==> config.mk <==
export PLATFORM = asap7
export DESIGN_NAME = dmem_store_buffer
export DESIGN_NICKNAME = d
export VERILOG_FILES = /design/src/rtl/dmem_store_buffer.sv
export SDC_FILE = /design/constraint.sdc
export NUM_CORES = 1
export LEC_CHECK = 0
export BUFFER_PORTS_ARGS = -buffer_cell BUFx3_ASAP7_75t_R
export CAP_MARGIN = 20
export CORE_MARGIN = 2
export CORE_UTILIZATION = 45
export CORNER = WC
export CTS_BUF_LIST = BUFx2_ASAP7_75t_R BUFx4_ASAP7_75t_R BUFx8_ASAP7_75t_R
export CTS_CLUSTER_SIZE = 14
export DETAILED_ROUTE_END_ITERATION = 6
export GPL_TIMING_DRIVEN = 0
export HOLD_SLACK_MARGIN = 15.0
export SLEW_MARGIN = 20
export SYNTH_ARGS = -nofsm -noshare
export SYNTH_HDL_FRONTEND = slang
export SYNTH_SLANG_ARGS = --single-unit
==> constraint.sdc <==
# times in ps, capacitances in fF
create_clock -name clock -period 870 [get_ports clock]
set_input_delay 0 -clock clock [delete_from_list [all_inputs] [get_ports clock]]
set_output_delay 0 -clock clock [all_outputs]
set_load 5 [all_outputs]
==> src/rtl/dmem_store_buffer.sv <==
// Data-memory stage: posted stores go into a FIFO that drains to word memory over a req/ack port.
// Loads read memory or, with DMEM_SB_FORWARD_EN defined, are forwarded from the buffer on a hit.
module dmem_store_buffer #(
   parameter int SB_DEPTH   = 4,
   parameter int ADDR_WIDTH = 32
) (
   input  logic                      clock,
   input  logic                      reset,
   input  logic [ADDR_WIDTH-1:0]     cpu_addr,
   input  logic [31:0]               cpu_wd,
   input  logic                      cpu_we,
   input  logic                      cpu_re,
   output logic [31:0]               cpu_rd,
   output logic                      cpu_stall,
   output logic                      mem_req,
   output logic                      mem_we,
   output logic [ADDR_WIDTH-3:0]     mem_addr,
   output logic [31:0]               mem_wd,
   input  logic                      mem_ack,
   input  logic [31:0]               mem_rdata,
   output logic [$clog2(SB_DEPTH):0] sb_count,
   output logic                      sb_empty
);

   localparam int PW = $clog2(SB_DEPTH);
   localparam int CW = PW + 1;
   localparam int WW = ADDR_WIDTH - 2;

   typedef enum logic [1:0] {IDLE, WRITE, READ, RESP} state_t;

   state_t        state, state_nxt;
   logic [WW-1:0] ent_addr [SB_DEPTH];
   logic [31:0]   ent_data [SB_DEPTH];
   logic [PW-1:0] wr_ptr, rd_ptr, scan_idx;
   logic [CW-1:0] count;
   logic [WW-1:0] cpu_word, addr_q;
   logic [31:0]   wd_q, rdata_q, hit_data;
   logic          full, empty, push, pop, ld_req, ld_miss, hit, fwd;

   assign cpu_word = cpu_addr[ADDR_WIDTH-1:2];
   assign full     = (count == CW'(SB_DEPTH));
   assign empty    = (count == '0);
   assign ld_req   = cpu_re && !cpu_we;
   assign push     = cpu_we && !full;
   assign pop      = (state == WRITE) && mem_ack;
   assign ld_miss  = ld_req && !hit;

`ifdef DMEM_SB_FORWARD_EN
   assign fwd = ld_req && hit && (state != RESP);
`else
   assign fwd = 1'b0;
`endif

   // Scan oldest to youngest so the last match seen is the youngest entry.
   // NOTE: every variable assigned in always_comb gets a default first, otherwise a latch is inferred.
   always_comb begin
      hit      = 1'b0;
      hit_data = '0;
      scan_idx = '0;
      for (int k = 0; k < SB_DEPTH; k++) begin
         scan_idx = rd_ptr + PW'(k);
         if ((CW'(k) < count) && (ent_addr[scan_idx] == cpu_word)) begin
            hit      = 1'b1;
            hit_data = ent_data[scan_idx];
         end
      end
   end

   // NOTE: sequential state uses non-blocking assignments so every flop samples pre-edge values.
   always_ff @(posedge clock or negedge reset) begin
      if (!reset) begin
         wr_ptr <= '0;
         rd_ptr <= '0;
         count  <= '0;
      end else begin
         if (push) wr_ptr <= wr_ptr + 1'b1;
         if (pop)  rd_ptr <= rd_ptr + 1'b1;
         if (push && !pop)      count <= count + 1'b1;
         else if (pop && !push) count <= count - 1'b1;
      end
   end

   // NOTE: entry storage has no reset; the pointers and count alone decide which entries are valid.
   always_ff @(posedge clock) begin
      if (push) begin
         ent_addr[wr_ptr] <= cpu_word;
         ent_data[wr_ptr] <= cpu_wd;
      end
   end

   always_ff @(posedge clock or negedge reset) begin
      if (!reset) state <= IDLE;
      else        state <= state_nxt;
   end

   // A pending load miss takes the port ahead of draining; a hit without forwarding drains first.
   always_comb begin
      state_nxt = state;
      case (state)
         IDLE: begin
            if (ld_miss)     state_nxt = READ;
            else if (!empty) state_nxt = WRITE;
         end
         WRITE:   if (mem_ack) state_nxt = IDLE;
         READ:    if (mem_ack) state_nxt = RESP;
         RESP:    state_nxt = IDLE;
         default: state_nxt = IDLE;
      endcase
   end

   always_comb begin
      mem_req = (state == WRITE) || (state == READ);
      mem_we  = (state == WRITE);
      cpu_rd  = fwd ? hit_data : rdata_q;
      if (cpu_we)      cpu_stall = full;
      else if (ld_req) cpu_stall = !((state == RESP) || fwd);
      else             cpu_stall = 1'b0;
   end

   // Transaction fields are latched when leaving IDLE and stay frozen while mem_req is high.
   always_ff @(posedge clock or negedge reset) begin
      if (!reset) begin
         addr_q  <= '0;
         wd_q    <= '0;
         rdata_q <= '0;
      end else begin
         if (state == IDLE && state_nxt == READ) begin
            addr_q <= cpu_word;
         end else if (state == IDLE && state_nxt == WRITE) begin
            addr_q <= ent_addr[rd_ptr];
            wd_q   <= ent_data[rd_ptr];
         end
         if (state == READ && mem_ack) rdata_q <= mem_rdata;
         else if (fwd)                 rdata_q <= hit_data;
      end
   end

   assign mem_addr = addr_q;
   assign mem_wd   = wd_q;
   assign sb_count = count;
   assign sb_empty = empty;

endmodule

==> impl_metrics.json, run 1 <==
{
  "die_area_sq_um": 905,
  "regArea_sq_um": 111,
  "crit_fanout": 10,
  "yosysWarnings": 1,
  "synth_common_cells": "AO21x1 (451), NOR2x1 (319), DFFHQNx1 (248)",
  "rows": 96,
  "dr.max_layer_used": "M7",
  "cp.required_ps": 964,
  "drt_iter0_drc": 507,
  "synth-main-ff-cell": "DFFHQNx1",
  "max_slew_margin": 0.570,
  "critPathLaunchType": "register",
  "design.core.area_sq_um": 675,
  "overflow": 0,
  "rsz0062_at_grt": "false",
  "finish.instance_area_sq_um": 382,
  "cts_tree": "done",
  "drive_above_1_share": 0.426,
  "leakagePower_nw": 4110,
  "synth_fa_ha_area_frac": 0,
  "vias": 27505,
  "port_buffers": 188,
  "grt_pass1_wl_um": 15600,
  "worst_path_max_delay_cell": "DFFASRHQNx1",
  "multi_input_area_sq_um": 171,
  "wl_m4_um": 1360,
  "synth.top_cell.area_share": 0.236,
  "netlist_area_sq_um": 306,
  "cts_buffers": 45,
  "io_pins": 202,
  "ys_seq_elements": 351,
  "cp-end-kind": "register",
  "fin_worst_skew_ps": 11.7,
  "p_per_area_nw_per_um2": 8590,
  "track_usage": 0.142,
  "grt_max_degree": 44,
  "die_w_um": 30.1,
  "dr_wl_m3_um": 5280,
  "drc": 0,
  "post-route-period-util": 0.998,
  "synthArstFlopShare": 0.293,
  "critPathMaxStageDelay_ps": 92,
  "wl_per_cell_um": 3.15,
  "initial_utilization": 0.454,
  "min_period_ps": 868,
  "root_buffer": "BUFx8",
  "fillers": 3608,
  "nNetsFinal": 3360,
  "dp.cells": 2988,
  "synth_comb_area_leader": "compound AO/OA/AOI/OAI gates",
  "synthTopCellsByArea": "DFFHQNx1 (24%), AO21x1 (13%), DFFASRHQNx1 (13%)",
  "viasPerCell": 7.78,
  "worst_skew_pair.late_latency_ps": 130,
  "drv_slew": 0,
  "placed_cell_area_sq_um": 335,
  "hold_viol": 0,
  "clk_pin_slew_worst_paths_ps": 23,
  "fin_cells": 3535,
  "hp-class": "input pin to register",
  "cts_num_sinks": 351,
  "worst_pin_slew_ps": 138,
  "final.setup.tns_ps": 0,
  "synth_compound_area_frac": 0.287,
  "h-tree-depth": 2,
  "wl_m2_um": 3730,
  "seq_area_frac_synth": 0.364,
  "die_h_um": 30.1,
  "syn_avg_cell_area_sq_um": 0.125,
  "place_congestion": 0.777,
  "whs_ps": 20.9,
  "routed_wl_um": 11100,
  "critPathArrivalTime_ps": 963,
  "dr.pass1.iters": 4,
  "syn_inst": 2454,
  "postLayoutCoreUtil": 0.566,
  "yosys.cell_types.count": 40,
  "area_growth_pct": 24.7,
  "setup_viol": 0,
  "clock_path_buffers": 3,
  "critical_path_class": "register to register",
  "grt_pass1_vias": 24604,
  "clock.fmax_ghz": 1.15,
  "ir_drop_mv": 3.25,
  "place.detailed.hpwl_um": 8180,
  "yosysMostFrequentCell": "AO21x1",
  "antenna_left": 0,
  "diodes": 0,
  "synth_top_area_cell": "DFFHQNx1",
  "crit_chain": "BUFx6f > BUFx6f > BUFx3 > BUFx4f > BUFx4f > OAI21x1 > OR3x1 > AND3x1 > OAI21x1 > OR5x1 > OR4x1 > AO31x2 > BUFx4f > BUFx6f > NAND2x1 > OA21x2",
  "cap_violations": 0,
  "synth-xor-area-share": 0.0377,
  "synth-simple-area-share": 0.232,
  "status": "completed"
}
## metrics by stage
step	total power, mW	setup WS [ps]
floorplan	2.41	116
global placement	2.82	-60.5
detailed placement	2.83	-57.3
CTS	3.23	0.199
global route	3.35	0.769
finish	3.28	1.80
## metal layers
metal,track usage,up-vias
M1,-,9769
M2,0.298,14769
M3,0.290,2388
M4,0.0514,536
M5,0.0565,33
M6,0.00114,10
M7,0.00142,-
## kinds of logic (layout without fill, tap and decap cells)
kind of cell    Yosys count  in the layout
xor+xnor                 72             72
buf+inv                 397           1135
other cells               1            103
compound gates          839            839
flops                   351            351
simple gates            794            794
## timing repair
| action | 4_1_cts | 5_1_grt |
|---|---|---|
| setup endpoints to repair | 58 | 25 |
| pin swaps | 1 | 4 |
| setup buffers | 2 | 2 |
| hold buffers | 460 | 1 |
| endpoints found under the hold margin | 421 | 1 |
## where the power goes
part           total (mW)  switching, mW  internal (mW)  leakage, nW
clock network       0.314          0.142          0.172          198
logic                2.06           1.07          0.987         2900
registers           0.907          0.178          0.728         1010
## cell usage in the layout (no fill, tap or decap), types with 3 or more instances in the layout
cell	instances
NAND2x1	138
INVx4	3
AO21x2	4
OR5x1	11
AO211x2	6
AO32x1	25
XOR2x2	13
BUFx6f	14
DFFASRHQNx1	103
OAI22x1	9
NAND3x1	3
BUFx8	50
OR4x1	28
AO31x2	9
INVx2	8
AO222x2	5
NOR2x1	319
AOI211x1	11
AO22x1	22
OR2x2	49
BUFx2	625
OA21x2	66
INVx1	194
AND3x1	32
INVx3	3
AO221x1	25
OAI21x1	58
BUFx3	216
OR3x1	26
NOR3x1	9
AO21x1	451
AND2x2	175
BUFx4f	17
DFFHQNx1	248
AOI21x1	67
XNOR2x2	59
OA211x2	76
TIEHIx1	103
## state kept, by name, summed over array words and instances, names as in the netlist
name / flops
mem_addr: 30
mem_wd: 32
ent_addr: 120
rdata_q: 32
state: 2
sb_count: 3
rd_ptr: 2
wr_ptr: 2
ent_data: 128
## final cells by class
cell class | count | share of cell area
tie cells | 103 | 0.0118
plain buffers | 201 | 0.0435
inverters | 196 | 0.0225
clock inverters | 14 | 0.00340
flip-flops and latches | 351 | 0.292
well taps | 241 | 0.0184
clock buffers | 68 | 0.0264
repair buffers | 656 | 0.135
multi-input cells | 1705 | 0.447
## final timing paths
| check | startpoint | to | slack (ps) | cells after the start |
|---|---|---|---|---|
| min in group asynchronous | reset | rdata_q[9] | 25 | 7 |
| worst max register to register | rd_ptr[1] | mem_wd[21] | 2 | 16 |
| worst min register to register | mem_wd[13] | mem_wd[13] | 104 | 2 |
| max in group asynchronous | reset | mem_wd[25] | 694 | 8 |
| worst min-delay path | cpu_addr[15] | ent_addr[3][13] | 21 | 5 |
| worst max-delay path | rd_ptr[1] | mem_wd[21] | 2 | 16 |
## worst max-delay path: cells and delay by family (launching register included)
| kind | cells | cell delay [ps] |
|---|---|---|
| flops | 1 | 92 |
| simple gates | 5 | 251 |
| compound gates | 4 | 150 |
| buf+inv | 7 | 318 |
Note: power is estimated with default switching activity, not from simulation.
==> inputs of run 2 (changes only) <==
- CELL_PAD_IN_SITES_DETAIL_PLACEMENT: not set -> 1
- CELL_PAD_IN_SITES_GLOBAL_PLACEMENT: not set -> 1
- CORE_UTILIZATION: 45 -> 40
- MAX_ROUTING_LAYER: not set -> M5
- PLACE_DENSITY_LB_ADDON: not set -> 0.1
==> run 2 against run 1 <==
Effect of this change:
- the run now ends with negative setup slack unresolved
- utilization down 5.6 points
- total power up 1.8%
- hold slack worse by 1.7 ps
- setup slack worse by 4.4 ps
- global-route usage up 4.3 points
- fmax down 0.50%
- count of clock-buffer cells in the layout up 8
- final cell count up 0.57%
- first-iteration DRC count up 7.5%
- critical endpoint is now mem_wd[23]
- highest routed layer is now M5
==> impl_metrics.json, run 2 (synthesis gave the netlist of run 1 again) <==
{
  "place.detailed.hpwl_um": 8840,
  "m3_usage": 0.309,
  "ir_drop_mv": 2.17,
  "vias": 28013,
  "rsz0062_at_grt": "false",
  "worst_pin_slew_ps": 141,
  "setup_slack_ps": -2.55,
  "grt_busiest_layer": "M3",
  "critPathLaunchType": "register",
  "cap_violations": 0,
  "h-tree-depth": 2,
  "place_congestion": 0.876,
  "final.setup.tns_ps": -12.3,
  "fillers": 5421,
  "min_period_ps": 873,
  "cts_num_sinks": 351,
  "critPathArrivalTime_ps": 969,
  "hold_viol": 0,
  "max_slew_margin": 0.559,
  "nNetsFinal": 3366,
  "die_w_um": 31.7,
  "worst_skew_pair.late_latency_ps": 133,
  "routed_wl_um": 12300,
  "die_h_um": 31.7,
  "grt_max_degree": 43,
  "cts_buffers": 46,
  "die_area_sq_um": 1000,
  "antenna_left": 0,
  "use_m2": 0.289,
  "dr.pass1.iters": 4,
  "status": "finished with violations",
  "largest_reg_flops": 128,
  "drt_iter0_drc": 545,
  "rows": 101,
  "top_regs": "ent_data x128, ent_addr x120",
  "port_buffers": 188,
  "diodes": 0,
  "multi_input_area_sq_um": 171,
  "final_common_cell": "BUFx2",
  "viasPerCell": 7.88,
  "clock.fmax_ghz": 1.15,
  "cp-end-kind": "register",
  "grt_pass1_vias": 25782,
  "hp-class": "input pin to register",
  "layout_common_cells": "BUFx2 (631), AO21x1 (449), NOR2x1 (319), DFFHQNx1 (248), BUFx3 (213)",
  "root_buffer": "BUFx8",
  "setup_viol": 6,
  "power_mw": 3.34,
  "io_pins": 202,
  "cp.required_ps": 967,
  "overflow": 0,
  "wl_per_cell_um": 3.47,
  "regArea_sq_um": 111,
  "critical_path_class": "register to register",
  "leakagePower_nw": 4130,
  "clk_pin_slew_worst_paths_ps": 23,
  "drive_above_1_share": 0.429,
  "clock_path_buffers": 3,
  "drv_slew": 0,
  "regMostFlops": "ent_data",
  "track_usage": 0.186,
  "grt.m4_usage": 0.0495,
  "cts_tree": "done",
  "p_per_area_nw_per_um2": 8710,
  "crit_fanout": 10,
  "area_growth_pct": 25.3,
  "post-route-period-util": 1.00,
  "initial_utilization": 0.407,
  "fin_worst_skew_ps": 12.5,
  "grt_pass1_wl_um": 17000,
  "design.core.area_sq_um": 752,
  "drc": 0,
  "violations": "negative setup slack"
}
==> run 2: final cells by class <==
class | instances | area share
plain buffers | 201 | 0.0444
clock buffers | 76 | 0.0292
clock inverters | 9 | 0.00240
inverters | 196 | 0.0224
multi-input cells | 1705 | 0.445
flip-flops and latches | 351 | 0.290
well taps | 253 | 0.0192
tie cells | 103 | 0.0117
repair buffers | 661 | 0.135
==> run 2: path summary, 6_finish.rpt <==
check	startpoint	endpoint	slack, ps	cells after the start
worst max-delay path	rd_ptr[0]	mem_wd[23]	-3	14
worst min register to register	mem_wd[5]	mem_wd[5]	104	2
min in group asynchronous	reset	rdata_q[20]	24	8
max in group asynchronous	reset	mem_wd[24]	722	9
worst min-delay path	cpu_addr[15]	ent_addr[1][13]	19	5
worst max register to register	rd_ptr[0]	mem_wd[23]	-3	14
==> run 2: stage by stage <==
stage	utilization	cell area [sq um]	setup slack [ps]	cells	hold WS [ps]
2_1_floorplan	-	311	116	2556	-28.2
3_3_place_gp	0.444	334	-47.9	2997	34.3
3_5_place_dp	0.445	335	-55.3	2999	15.3
4_1_cts	0.508	382	5.06	3552	15.1
5_1_grt	0.510	384	2.35	3555	17.0
6_report	0.510	384	-2.55	3555	19.2
==> run 2: per-layer routing <==
layer / wire length [um] / vias up
M3: 6120 / 2143
M7: 0 / -
M5: 643 / 0
M4: 1410 / 482
M2: 4180 / 15605
M1: - / 9783
M6: 0 / 0
==> run 2: what timing repair did <==
item,4_1_cts,5_1_grt
pin swaps,3,1
setup buffers,2,1
hold buffers,466,2
cloned,0,0
endpoints found under the hold margin,420,4
endpoints found under the setup margin,58,35
==> run 2: critical path, stage by stage (launching register included) <==
cell	delay, ps
DFFASRHQNx1	85
BUFx4f	49
BUFx3	64
BUFx4f	58
BUFx4f	59
NOR3x1	28
OR4x1	65
OR4x1	65
OR4x1	66
OA33x2	82
AO31x2	50
BUFx6f	42
BUFx6f	40
NAND2x1	22
OA21x2	34
==> run 2: power by group <==
part	internal (mW)	switching, mW
logic	0.991	1.10
clock network	0.189	0.145
registers	0.728	0.181
==> inputs of run 3 (changes only) <==
- CTS_CLUSTER_SIZE: 14 -> 8
- TNS_END_PERCENT: not set -> 1
==> run 3 against run 2 <==
Effect of this change:
- the run now ends clean
- critical path depth increased by 1
- fmax is 1.3% higher
- first-iteration DRC count grew 37%
- combinational power hardly changed
- utilization down 0.15 points
- wire length is 0.35% higher
- sequential power about the same
- hold slack better by 0.76 ps
- global-route usage rose by 0.050 points
- die area unchanged
- non-clock buffer count is 5 lower
- total power is 0.38% lower
- critical path type unchanged
- largest cell class unchanged
- highest routed layer unchanged
==> impl_metrics.json, run 3 (synthesis gave the netlist of run 1 again) <==
{
  "status": "completed",
  "h-tree-depth": 2,
  "worst_path_max_delay_cell": "DFFASRHQNx1",
  "cap_violations": 0,
  "design.core.area_sq_um": 752,
  "top_regs": "ent_data x128, ent_addr x120",
  "critPathMaxStageDelay_ps": 92,
  "hold_viol": 0,
  "cp.required_ps": 966,
  "grt_max_degree": 43,
  "final.setup.tns_ps": 0,
  "critPathArrivalTime_ps": 957,
  "layout_common_cells": "BUFx2 (633), AO21x1 (449), NOR2x1 (319), DFFHQNx1 (248), BUFx3 (213)",
  "min_period_ps": 861,
  "post-route-period-util": 0.990,
  "track_usage": 0.186,
  "cts_tree": "done",
  "nNetsFinal": 3365,
  "crit_chain": "BUFx6f > BUFx6f > BUFx4f > AND2x2 > AO21x1 > AND2x2 > OR4x1 > OR4x1 > OR4x1 > OA33x2 > AO31x2 > BUFx6f > BUFx6f > NAND2x1 > OA21x2",
  "place_congestion": 0.876,
  "critical_path_class": "register to register",
  "leakagePower_nw": 4110,
  "rsz0062_at_grt": "false",
  "multi_input_area_sq_um": 171,
  "critPathLaunchType": "register",
  "die_area_sq_um": 1000,
  "final_common_cell": "BUFx2",
  "initial_utilization": 0.407,
  "fin_worst_skew_ps": 12.1,
  "cpMostUsedCell": "BUFx6f",
  "cts_num_sinks": 351,
  "wl_per_cell_um": 3.50,
  "ir_drop_mv": 2.10,
  "grt_pass1_wl_um": 17100,
  "cts_buffers": 50,
  "regArea_sq_um": 111,
  "diodes": 0,
  "area_growth_pct": 24.9,
  "antenna_left": 0,
  "routed_wl_um": 12400,
  "clock_path_buffers": 3,
  "drt_iter0_drc": 746,
  "rows": 101,
  "drv_slew": 0,
  "largest_reg_flops": 128,
  "viasPerCell": 7.89,
  "io_pins": 202,
  "vias": 27970,
  "die_w_um": 31.7,
  "place.detailed.hpwl_um": 8840,
  "port_buffers": 188,
  "root_buffer": "BUFx8",
  "max_slew_margin": 0.540,
  "dr.pass1.iters": 4,
  "p_per_area_nw_per_um2": 8700,
  "worst_skew_pair.late_latency_ps": 131,
  "clock.fmax_ghz": 1.16,
  "whs_ps": 19.9,
  "cp-end-kind": "register",
  "fillers": 5435,
  "worst_pin_slew_ps": 147,
  "postLayoutCoreUtil": 0.508,
  "clk_pin_slew_worst_paths_ps": 20,
  "drc": 0,
  "drive_above_1_share": 0.427,
  "setup_viol": 0,
  "overflow": 0,
  "regMostFlops": "ent_data",
  "grt_pass1_vias": 25630,
  "crit_fanout": 10,
  "die_h_um": 31.7,
  "hp-class": "input pin to register"
}
## run 3: cell types whose count changed in the layout (fill, tap and decap cells not counted), sizes merged
| cell | before | now |
|---|---|---|
| BUF | 938 | 934 |
| INV | 204 | 198 |
## run 3: timing repair
item / 4_1_cts / 5_1_grt
hold endpoints to repair: 420 / 2
hold buffers: 462 / 1
pin swaps: 3 / 1
setup endpoints to repair: 58 / 41
setup buffers: 2 / 1
## run 3: final timing paths
| check | depth (start not counted) | slack [ps] | startpoint | to |
|---|---|---|---|---|
| setup / recovery | 15 | 9 | rd_ptr[1] | mem_wd[23] |
| hold / removal | 4 | 20 | cpu_addr[7] | ent_addr[0][5] |
| setup reg to reg | 15 | 9 | rd_ptr[1] | mem_wd[23] |
| hold reg to reg | 2 | 104 | mem_wd[24] | mem_wd[24] |
| max in group asynchronous | 9 | 729 | reset | mem_wd[27] |
| min in group asynchronous | 8 | 25 | reset | rdata_q[20] |
## run 3: through the flow
step	worst slack [ps]	instance area [sq um]	instances	total power, mW
2_1_floorplan	116	311	2556	2.41
3_3_place_gp	-47.9	334	2997	2.85
3_5_place_dp	-55.3	335	2999	2.86
4_1_cts	6.06	381	3543	3.26
5_1_grt	2.17	382	3545	3.40
6_report	8.69	382	3545	3.33
## run 3: cell type report
cell class                      count  share of cell area
Sequential cell                   351               0.291
Buffer                            201              0.0447
Timing Repair Buffer              656               0.134
Clock inverter                      3             0.00137
Tie cell                          103              0.0118
Clock buffer                       77              0.0280
Multi-Input combinational cell   1705               0.447
Inverter                          196              0.0225
Tap cell                          253              0.0193
## run 3: where the power goes
part | internal [mW] | switching (mW) | total, mW
Sequential | 0.729 | 0.182 | 0.912
Clock | 0.177 | 0.140 | 0.317
Combinational | 0.992 | 1.10 | 2.10
Total | 1.90 | 1.42 | 3.33
## run 3: critical path: cells and delay by family, from the launching register on
kind	cells	cell delay [ps]
AND/OR/NAND/NOR	6	308
buffers and inverters	5	192
flip-flops	1	92
AO/OA/AOI/OAI	4	214
## run 3: metal layers
| layer | wire [um] | share of wire | track usage |
|---|---|---|---|
| M7 | 0 | 0 | - |
| M6 | 0 | 0 | - |
| M5 | 508 | 0.041 | 0.0334 |
| M4 | 1310 | 0.11 | 0.0384 |
| M3 | 6280 | 0.51 | 0.318 |
| M2 | 4290 | 0.35 | 0.300 |
